### config.mk
export PLATFORM = ihp-sg13g2
export DESIGN_NAME = dcnn_dram_rd_arb
export DESIGN_NICKNAME = d
export VERILOG_FILES = /design/src/rtl/dcnn_dram_rd_arb.sv
export SDC_FILE = /design/constraint.sdc
export NUM_CORES = 1
export LEC_CHECK = 0
export BUFFER_PORTS_ARGS = -buffer_cell sg13g2_buf_2
export CAP_MARGIN = 20
export CORE_UTILIZATION = 45
export CTS_CLUSTER_DIAMETER = 100
export CTS_CLUSTER_SIZE = 8
export DETAILED_ROUTE_END_ITERATION = 6
export PLACE_DENSITY_LB_ADDON = 0.2
export SYNTH_ARGS = -nofsm -noshare
export SYNTH_HDL_FRONTEND = slang
export SYNTH_SLANG_ARGS = --single-unit
### constraint.sdc
create_clock -name clk -period 1.95 [get_ports clk]
set_clock_uncertainty 0.2 [all_clocks]
set_input_delay 0.2925 -clock clk [delete_from_list [all_inputs] [get_ports clk]]
set_output_delay 0.2925 -clock clk [all_outputs]
set_load 0.1 [all_outputs]
### src/rtl/dcnn_dram_rd_arb.sv
// Round-robin, burst-granular arbiter sharing one DRAM read port among the
// kernel fetcher and the odd/even fin fetchers; one burst outstanding at a time.
module dcnn_dram_rd_arb #(
  parameter int DW       = 32,
  parameter int AW       = 32,
  parameter int NREQ     = 3,
  parameter int LEN_BITS = 8
) (
  input  logic                     clk,
  input  logic                     arst,
  input  logic [NREQ-1:0]          req_vld,
  output logic [NREQ-1:0]          req_rdy,
  input  logic [NREQ*AW-1:0]       req_addr,
  input  logic [NREQ*LEN_BITS-1:0] req_len,
  output logic                     mem_req_vld,
  input  logic                     mem_req_rdy,
  output logic [AW-1:0]            mem_req_addr,
  output logic [LEN_BITS-1:0]      mem_req_len,
  input  logic                     mem_rd_vld,
  output logic                     mem_rd_rdy,
  input  logic [DW-1:0]            mem_rd_data,
  output logic [NREQ-1:0]          rsp_vld,
  input  logic [NREQ-1:0]          rsp_rdy,
  output logic [DW-1:0]            rsp_data,
  output logic                     rsp_last,
  output logic [1:0]               gnt_id,
  output logic                     busy
);

  // Handshakes: a transfer happens on a rising edge where vld && rdy.
  // vld never waits for rdy, and once raised vld and its payload hold until taken.

  typedef enum logic [1:0] {IDLE, ISSUE, XFER} state_t;

  state_t              state, state_nxt;
  logic [1:0]          rr_ptr;
  logic [LEN_BITS-1:0] cnt;
  logic [AW-1:0]       addr_q;
  logic [LEN_BITS-1:0] len_q;
  logic [1:0]          win;
  logic                win_vld;
  logic [1:0]          idx;
  logic                beat_done;

  // Search starts just past the last served requester, so it ends up lowest priority.
  always_comb begin
    win     = 2'd0;
    win_vld = 1'b0;
    idx     = rr_ptr;
    for (int k = 0; k < NREQ; k++) begin
      idx = (idx == 2'(NREQ-1)) ? 2'd0 : idx + 2'd1;
      if (!win_vld && req_vld[idx]) begin
        win     = idx;
        win_vld = 1'b1;
      end
    end
  end

  always_comb begin
    state_nxt   = state;
    req_rdy     = '0;
    mem_req_vld = 1'b0;
    mem_rd_rdy  = 1'b0;
    rsp_vld     = '0;
    rsp_data    = '0;
    rsp_last    = 1'b0;
    beat_done   = 1'b0;
    case (state)
      IDLE: begin
        // Gate with arst so the 0-cycle accept cannot show while reset is held.
        if (win_vld && !arst) begin
          req_rdy[win] = 1'b1;
          state_nxt    = ISSUE;
        end
      end
      ISSUE: begin
        mem_req_vld = 1'b1;
        if (mem_req_rdy) state_nxt = XFER;
      end
      XFER: begin
        mem_rd_rdy      = rsp_rdy[gnt_id];
        rsp_vld[gnt_id] = mem_rd_vld;
        rsp_data        = mem_rd_data;
        rsp_last        = (cnt == '0);
        beat_done       = mem_rd_vld && rsp_rdy[gnt_id];
        if (beat_done && cnt == '0) state_nxt = IDLE;
      end
      default: state_nxt = IDLE;
    endcase
  end

  always_ff @(posedge clk or posedge arst) begin
    if (arst) begin
      state  <= IDLE;
      rr_ptr <= 2'(NREQ-1);
      cnt    <= '0;
      gnt_id <= 2'd0;
      addr_q <= '0;
      len_q  <= '0;
    end else begin
      state <= state_nxt;
      if (state == IDLE && win_vld) begin
        addr_q <= req_addr[win*AW +: AW];
        len_q  <= req_len[win*LEN_BITS +: LEN_BITS];
        cnt    <= req_len[win*LEN_BITS +: LEN_BITS];
        gnt_id <= win;
      end
      if (beat_done) begin
        if (cnt != '0) cnt <= cnt - 1'b1;
        else           rr_ptr <= gnt_id;
      end
    end
  end

  assign mem_req_addr = addr_q;
  assign mem_req_len  = len_q;
  assign busy         = (state != IDLE);

endmodule
==> results of run 1 <==
-- flip-flops by register name, summed over array words and instances, names as in the netlist --
| register | cells |
|---|---|
| gnt_id | 2 |
| mem_req_len | 8 |
| rr_ptr | 2 |
| mem_req_addr | 32 |
| state | 2 |
| cnt | 8 |
-- worst max path at each step --
stage | end | from | cells past startpoint
after CTS | rsp_data[28] | state[1]$_DFFE_PP0P_ | 5
after detailed placement | mem_req_addr[30]$_DFFE_PP0P_ | req_vld[2] | 7
after global placement | mem_req_addr[16]$_DFFE_PP0P_ | req_vld[2] | 7
final | rsp_data[12] | state[1]$_DFFE_PP0P_ | 5
after global routing | rsp_data[29] | state[1]$_DFFE_PP0P_ | 5
after floorplan | req_rdy[1] | state[1]$_DFFE_PP0P_ | 5
-- area by class of cell --
class,instances,area (um2)
Clock buffer,9,131
Clock inverter,2,10.9
Fill cell,692,4350
Inverter,11,59.9
Multi-Input combinational cell,321,3050
Sequential cell,54,2650
Timing Repair Buffer,300,2760
-- stage by stage --
step	instances	total power (uW)	hold WS, ps	worst slack, ps
after floorplan	416	5360	81.0	69.0
after global placement	686	6200	79.7	323
after detailed placement	686	6260	87.1	261
after CTS	697	6660	53.6	122
after global routing	697	6890	45.2	7.33
final	697	6630	64.0	125
-- synth_stat cells (4+ instances only) --
master	instances
a21o_1	34
a21oi_1	5
a221oi_1	4
and2_1	36
and3_1	4
buf_1	13
buf_2	15
dfrbpq_1	54
inv_1	11
nand2_1	12
nand2b_1	6
nor2_1	117
nor2b_1	8
nor3_1	11
nor4_1	32
o21ai_1	22
or2_1	6
or3_1	7
-- placed cells by master (no fill, tap or decap), drive strengths merged, types with 8 or more instances in the layout --
cell type  Yosys  layout
buf           30     309
nor2         117     117
dfrbpq        54      54
and2          36      36
a21o          34      34
nor4          34      34
o21ai         22      22
inv           11      13
nand2         13      13
nor3          11      11
nor2b          8       8
-- layer usage --
layer / wire, um / up-vias
Metal3: 7730 / 121
Metal4: 611 / 0
Metal1: - / 2013
Metal5: 0 / -
Metal2: 9530 / 1688
-- kinds of logic after synthesis --
kind of cell | after synthesis | share of synthesized area [%]
AO/OA/AOI/OAI | 68 | 12.9
buffers and inverters | 41 | 5.34
flip-flops | 54 | 44.3
multiplexers | 4 | 1.25
AND/OR/NAND/NOR | 249 | 36.2
-- worst max-delay path, delay by kind of cell (launching register included) --
kind          cells  cell delay (ps)
flops             1              210
simple gates      2              310
buf+inv           3              560
-- report_power, final --
part           internal [uW]  total, uW  switching [uW]
Sequential              2230       2450             225
Combinational            936       3770            2830
Clock                    173        405             231
==> impl_metrics.json, run 1 <==
{
  "hold_violations": 0,
  "rr_worst_depth": 7,
  "slew_headroom_pct": 90.4,
  "vias_per_cell": 5.48,
  "cts.sinks": 54,
  "nets": 859,
  "hold_buffers": 0,
  "grt_start_max_net_pins": 9,
  "seq_area_frac_synth_pct": 44.3,
  "cts_resized": 0,
  "cts_buffer_depth": 2,
  "antenna_found_initial": 0,
  "grtUsageTotal_pct": 10.2,
  "gp_congestion": 0.595,
  "hold_class": "in -> reg",
  "synth_warnings": 1,
  "hp-start": "mem_req_rdy",
  "leakage_uw": 0.325,
  "syn-num-nets": 578,
  "maxSlewViolCount": 0,
  "whs_endpoint": "state[1]$_DFFE_PP0P_",
  "crit_arrival_ps": 1330,
  "cts_root_buf": "buf_4",
  "fmax_ghz": 0.548,
  "synth_largest_area_cell": "dfrbpq_1",
  "die_x_um": 150,
  "peakVddDrop_v": 0.0131,
  "rsz0062_at_grt": "false",
  "syn-cell-area_um2": 5970,
  "ys_seq_elements": 54,
  "hpwl_mm": 15.4,
  "path_common_cell": "buf_1",
  "initial_core_util_pct": 45.9,
  "core-area_um2": 13000,
  "min_path_cells": 3,
  "drc_errors": 0,
  "ant_nets": 0,
  "drive_gt1_share_pct": 38.3,
  "area_growth_pct": 44.9,
  "htreeDepth": 3,
  "clk_latency_ps": 240,
  "post-route-min-period_ps": 1820,
  "crit_required_ps": 1460,
  "setup_viol": 0,
  "num_rows": 30,
  "ios": 246,
  "placed_cell_area_um2": 8520,
  "final_util_pct": 66.6,
  "postCtsSetupBuffers": 0,
  "wl_per_cell_um": 25.6,
  "grt_pass1_vias": 3912,
  "synth.distinct_cells": 29,
  "clk_pin_slew_ps": 50,
  "vias": 3822,
  "grt_pass1_wl_mm": 26.1,
  "cap_violations": 0,
  "fp.dieArea_um2": 22600,
  "firstDrtPassIters": 4,
  "cpPeakStageDelay_ps": 210,
  "syn_area_per_cell_um2": 14.4,
  "portBuffers": 245,
  "synthTopCellsByArea": "dfrbpq_1, nor2_1, a21o_1, nor4_1, and2_1",
  "top_usage_layer": "Metal2",
  "cp-end-kind": "output port",
  "path_cells": "nor2b_1 > buf_1 > buf_1 > and2_1 > buf_2",
  "synth_top_area_share_pct": 44.3,
  "grt_use_metal2_pct": 26.4,
  "finalSetupTns_ps": 0,
  "powerDensity_nw_per_um2": 765,
  "drv_fanout": 0,
  "status": "finished, final reports clean",
  "fin_crit_sh_pct": 93.6,
  "use_metal4_pct": 0,
  "cts_tree": "built",
  "use_metal3_pct": 15.8,
  "r2r_slack_ps": 410,
  "n_antenna_cell": 0,
  "initialDrtViolationCount": 146,
  "start_kind": "flip-flop",
  "cpMaxStageDelayCell": "dfrbpq_1",
  "overflow": 0,
  "die-height_um": 150,
  "regToRegStartpoint": "rr_ptr[1]$_DFFE_PP1P_",
  "reg2reg_to": "cnt[5]$_DFF_PP0_",
  "tightest_slew_ps": 241,
  "synth_flop_cell": "dfrbpq_1",
  "finalWirelength_mm": 17.9,
  "nWellTaps": 0,
  "path_max_fanout": 8,
  "design_area_um2": 8660,
  "crit_type": "reg -> out",
  "synthCells": 416,
  "cts_buffers": 9
}
Note: power is estimated with default switching activity, not from simulation.
==> inputs of run 2 (changes only) <==
Clock period 1.95 ns to 2.1 ns, I/O delays scaled along.
==> run 2 against run 1 <==
  * Register-to-register slack improved by 90 ps
  * First-iteration DRC count rose by 21%
  * Total power fell by 7.7%
  * Non-clock buffer count fell by 4
  * Critical path depth did not move
  * Critical endpoint is now req_rdy[1]
==> impl_metrics.json, run 2 (synthesized netlist as in run 1, its figures left out) <==
{
  "p_clk_share_pct": 6.2,
  "hold_class": "in -> reg",
  "fp.dieArea_um2": 22600,
  "use_metal4_pct": 0.348,
  "vias_per_cell": 5.39,
  "initial_core_util_pct": 45.9,
  "cts_resized": 0,
  "drc_errors": 0,
  "leakage_uw": 0.333,
  "mostFrequentLayoutCells": "buf_2, nor2_1, dfrbpq_1",
  "cts_root_buf": "buf_4",
  "area_growth_pct": 41.7,
  "postCtsSetupBuffers": 0,
  "initialDrtViolationCount": 177,
  "overflow": 0,
  "die-height_um": 150,
  "crit_arrival_ps": 1360,
  "hpwl_mm": 15.3,
  "crit_type": "reg -> out",
  "r2r_slack_ps": 500,
  "sequentialPowerShare_pct": 37.2,
  "clk_pin_slew_ps": 50,
  "hold_buffers": 0,
  "ios": 246,
  "antenna_found_initial": 0,
  "grtUsageTotal_pct": 10.2,
  "powerDensity_nw_per_um2": 722,
  "post-route-min-period_ps": 1880,
  "crit_required_ps": 1580,
  "setup_viol": 0,
  "cts_buffers": 9,
  "status": "finished, final reports clean",
  "grt_pass1_vias": 3859,
  "grt_pass1_wl_mm": 26.1,
  "nWellTaps": 0,
  "tightest_slew_ps": 310,
  "slew_headroom_pct": 87.6,
  "vias": 3737,
  "path_max_fanout": 7,
  "swShare_pct": 49.7,
  "start_kind": "flip-flop",
  "cp-end-kind": "output port",
  "drv_fanout": 0,
  "peakVddDrop_v": 0.00898,
  "pwr-share-comb_pct": 56.6,
  "core-area_um2": 13000,
  "cts.sinks": 54,
  "fmax_ghz": 0.532,
  "num_rows": 30,
  "rsz0062_at_grt": "false",
  "maxSlewViolCount": 0,
  "cts_tree": "built",
  "drive_gt1_share_pct": 38.4,
  "final_common_cell": "buf_2",
  "gp_congestion": 0.594,
  "portBuffers": 245,
  "hold_slack_ps": 72.1,
  "cap_violations": 0,
  "p_int_uw": 3080,
  "fin_crit_sh_pct": 89.5,
  "top_usage_layer": "Metal2",
  "clk_latency_ps": 230,
  "hold_violations": 0,
  "final_util_pct": 65.1,
  "grt_start_max_net_pins": 9,
  "p_sw_uw": 3040,
  "n_antenna_cell": 0,
  "largest_register_ffs": 32,
  "wl_per_cell_um": 25.9,
  "nets": 855,
  "ant_nets": 0,
  "die_x_um": 150,
  "finalWirelength_mm": 18.0,
  "fillCellCount": 702,
  "htreeDepth": 3,
  "cts_buffer_depth": 2,
  "use_metal3_pct": 16.4,
  "grt_use_metal2_pct": 25.3,
  "firstDrtPassIters": 4
}
run 2: cell count changes in the layout (fill, tap and decap cells not counted), sizes merged:
| cell | before | now |
|---|---|---|
| buf | 309 | 305 |
run 2: critical path: stages (launching register included):
cell	delay, ps
dfrbpq_1	210
or2_1	150
or2_1	190
buf_1	130
nor3_1	180
buf_2	270
run 2: final timing paths:
| check | endpoint | depth (start not counted) | startpoint |
|---|---|---|---|
| max | req_rdy[1] | 5 | state[1]$_DFFE_PP0P_ |
| min | state[0]$_DFFE_PP0P_ | 2 | arst |
| max reg2reg | mem_req_addr[8]$_DFFE_PP0P_ | 7 | rr_ptr[0]$_DFFE_PP0P_ |
| min reg2reg | mem_req_len[6]$_DFFE_PP0P_ | 2 | mem_req_len[6]$_DFFE_PP0P_ |
| max in group asynchronous | mem_req_addr[17]$_DFFE_PP0P_ | 4 | arst |
| min in group asynchronous | state[1]$_DFFE_PP0P_ | 2 | arst |
run 2: cell type report:
class                           instances  area [um2]  share of cell area [%]
Clock inverter                          2        10.9                   0.129
Multi-Input combinational cell        321        3010                    35.5
Inverter                               11        59.9                   0.707
Sequential cell                        54        2650                    31.2
Timing Repair Buffer                  296        2610                    30.8
Clock buffer                            9         131                    1.54
run 2: per-stage QoR:
stage	setup slack, ps	TNS [ps]	cells	instance area [um2]	total power (uW)
global placement	330	0	682	8330	5720
global route	92.9	0	693	8470	6380
detailed placement	316	0	682	8330	5760
finish	221	0	693	8470	6120
floorplan	-304	-911	416	5970	4970
CTS	206	0	693	8470	6150
run 2: metal layers:
metal,wire length (um),vias up
Metal2,9410,1646
Metal4,459,6
Metal3,8080,82
Metal5,26,-
Metal1,-,2003
run 2: power by group through the flow:
stage,registers (uW),logic (uW),clock network [uW]
after floorplan,3580,1380,0
after global placement,2280,3440,0
after detailed placement,2290,3470,0
after CTS,2280,3480,393
after global routing,2320,3630,431
final,2270,3460,380
==> inputs of run 3 (changes only) <==
Settings changed: MAX_ROUTING_LAYER from default to Metal4.
==> run 3 against run 2 <==
  * Core utilization unchanged
  * Global-route usage increased by 4.0 points
  * Worst setup slack better by 0.93 ps
  * Sequential power barely moved
  * Count of clock-buffer cells in the layout did not move
  * Total power is essentially flat
  * Combinational power barely moved
  * Largest power group unchanged
  * Largest cell class unchanged
==> impl_metrics.json, run 3 (synthesized netlist as in run 1, its figures left out) <==
{
  "status": "finished, final reports clean",
  "area_growth_pct": 41.7,
  "path_max_fanout": 7,
  "path_common_cell": "or2_1",
  "fp.dieArea_um2": 22600,
  "grtUsageTotal_pct": 14.3,
  "tightest_slew_ps": 318,
  "drive_gt1_share_pct": 38.4,
  "ios": 246,
  "hpwl_mm": 15.3,
  "hold_buffers": 0,
  "seq_area_um2": 2650,
  "cpPeakStageDelay_ps": 270,
  "final_cells": 693,
  "maxSlewViolCount": 0,
  "hold_violations": 0,
  "hold_class": "in -> reg",
  "post-route-min-period_ps": 1880,
  "cts_buffers": 9,
  "cap_violations": 0,
  "die-height_um": 150,
  "crit_required_ps": 1580,
  "core-area_um2": 13000,
  "leakage_uw": 0.333,
  "fillCellCount": 702,
  "die_x_um": 150,
  "drc_errors": 0,
  "cts_resized": 0,
  "cts_buffer_depth": 2,
  "fmax_ghz": 0.532,
  "dp.cells": 682,
  "powerDensity_nw_per_um2": 723,
  "drv_fanout": 0,
  "vias": 3756,
  "path_cells": "or2_1 > or2_1 > buf_1 > nor3_1 > buf_2",
  "fin_crit_sh_pct": 89.4,
  "crit_arrival_ps": 1360,
  "gp_congestion": 0.747,
  "n_antenna_cell": 0,
  "postCtsSetupBuffers": 0,
  "initialDrtViolationCount": 174,
  "cts_root_buf": "buf_4",
  "crit_buf_inv": 2,
  "antenna_found_initial": 0,
  "start_kind": "flip-flop",
  "setup_viol": 0,
  "cp-end-kind": "output port",
  "crit_cells": 5,
  "num_rows": 30,
  "rsz0062_at_grt": "false",
  "crit_type": "reg -> out",
  "cpMaxStageDelayCell": "buf_2",
  "nets": 855,
  "multi_input_area_um2": 3010,
  "grt_pass1_vias": 3887,
  "clk_latency_ps": 240,
  "portBuffers": 245,
  "final_util_pct": 65.1,
  "final_common_cell": "buf_2",
  "mostFrequentLayoutCells": "buf_2, nor2_1, dfrbpq_1",
  "slew_headroom_pct": 87.3,
  "fin_ws_ps": 222,
  "min_path_cells": 2,
  "peakVddDrop_v": 0.00904,
  "nWellTaps": 0,
  "overflow": 0,
  "largest_register_ffs": 32,
  "finalWirelength_mm": 18.0,
  "htreeDepth": 3,
  "clk_pin_slew_ps": 50,
  "grt_start_max_net_pins": 9,
  "hold_slack_ps": 69.2,
  "rr_worst_depth": 7,
  "cts.sinks": 54,
  "firstDrtPassIters": 4,
  "wl_per_cell_um": 25.9,
  "post-place-ws_ps": 316,
  "grt_pass1_wl_mm": 26.2,
  "vias_per_cell": 5.42,
  "critPathTopFamily": "simple AND/OR/NAND/NOR gates",
  "initial_core_util_pct": 45.9,
  "ant_nets": 0,
  "cts_tree": "built"
}
[run 3: cell counts in the layout (fill, tap and decap cells not counted)]
Identical to the previous run, type by type.
[run 3: report_power, final]
group          total [uW]  internal (uW)  switching (uW)
Clock                 382            161             221
Sequential           2270           2070             206
Combinational        3460            847            2620
[run 3: path summary, 6_finish.rpt]
path / from / endpoint / slack, ps
hold reg to reg: mem_req_len[6]$_DFFE_PP0P_ / mem_req_len[6]$_DFFE_PP0P_ / 90
setup reg to reg: rr_ptr[0]$_DFFE_PP0P_ / mem_req_addr[8]$_DFFE_PP0P_ / 490
min in group asynchronous: arst / state[1]$_DFFE_PP0P_ / 270
max in group asynchronous: arst / mem_req_addr[27]$_DFFE_PP0P_ / 1010
hold / removal: arst / state[0]$_DFFE_PP0P_ / 70
setup / recovery: state[1]$_DFFE_PP0P_ / req_rdy[1] / 220
[run 3: through the flow]
| step | total power, uW | instance area, um2 | TNS, ps |
|---|---|---|---|
| global route | 6380 | 8470 | 0 |
| global placement | 5720 | 8330 | 0 |
| CTS | 6150 | 8470 | 0 |
| floorplan | 4970 | 5970 | -911 |
| finish | 6120 | 8470 | 0 |
| detailed placement | 5760 | 8330 | 0 |
[run 3: final cells by class]
type	instances	share of cell area (%)
Timing Repair Buffer	296	30.8
Clock buffer	9	1.54
Clock inverter	2	0.129
Sequential cell	54	31.2
Multi-Input combinational cell	321	35.5
Inverter	11	0.707
[run 3: metal layers]
layer   GRT usage [%]  wire length, um  up-vias
Metal1              -                -     2004
Metal2           25.2             9370     1656
Metal3           16.5             8110       96
Metal4          0.348              491        0
Metal5              -                0        -
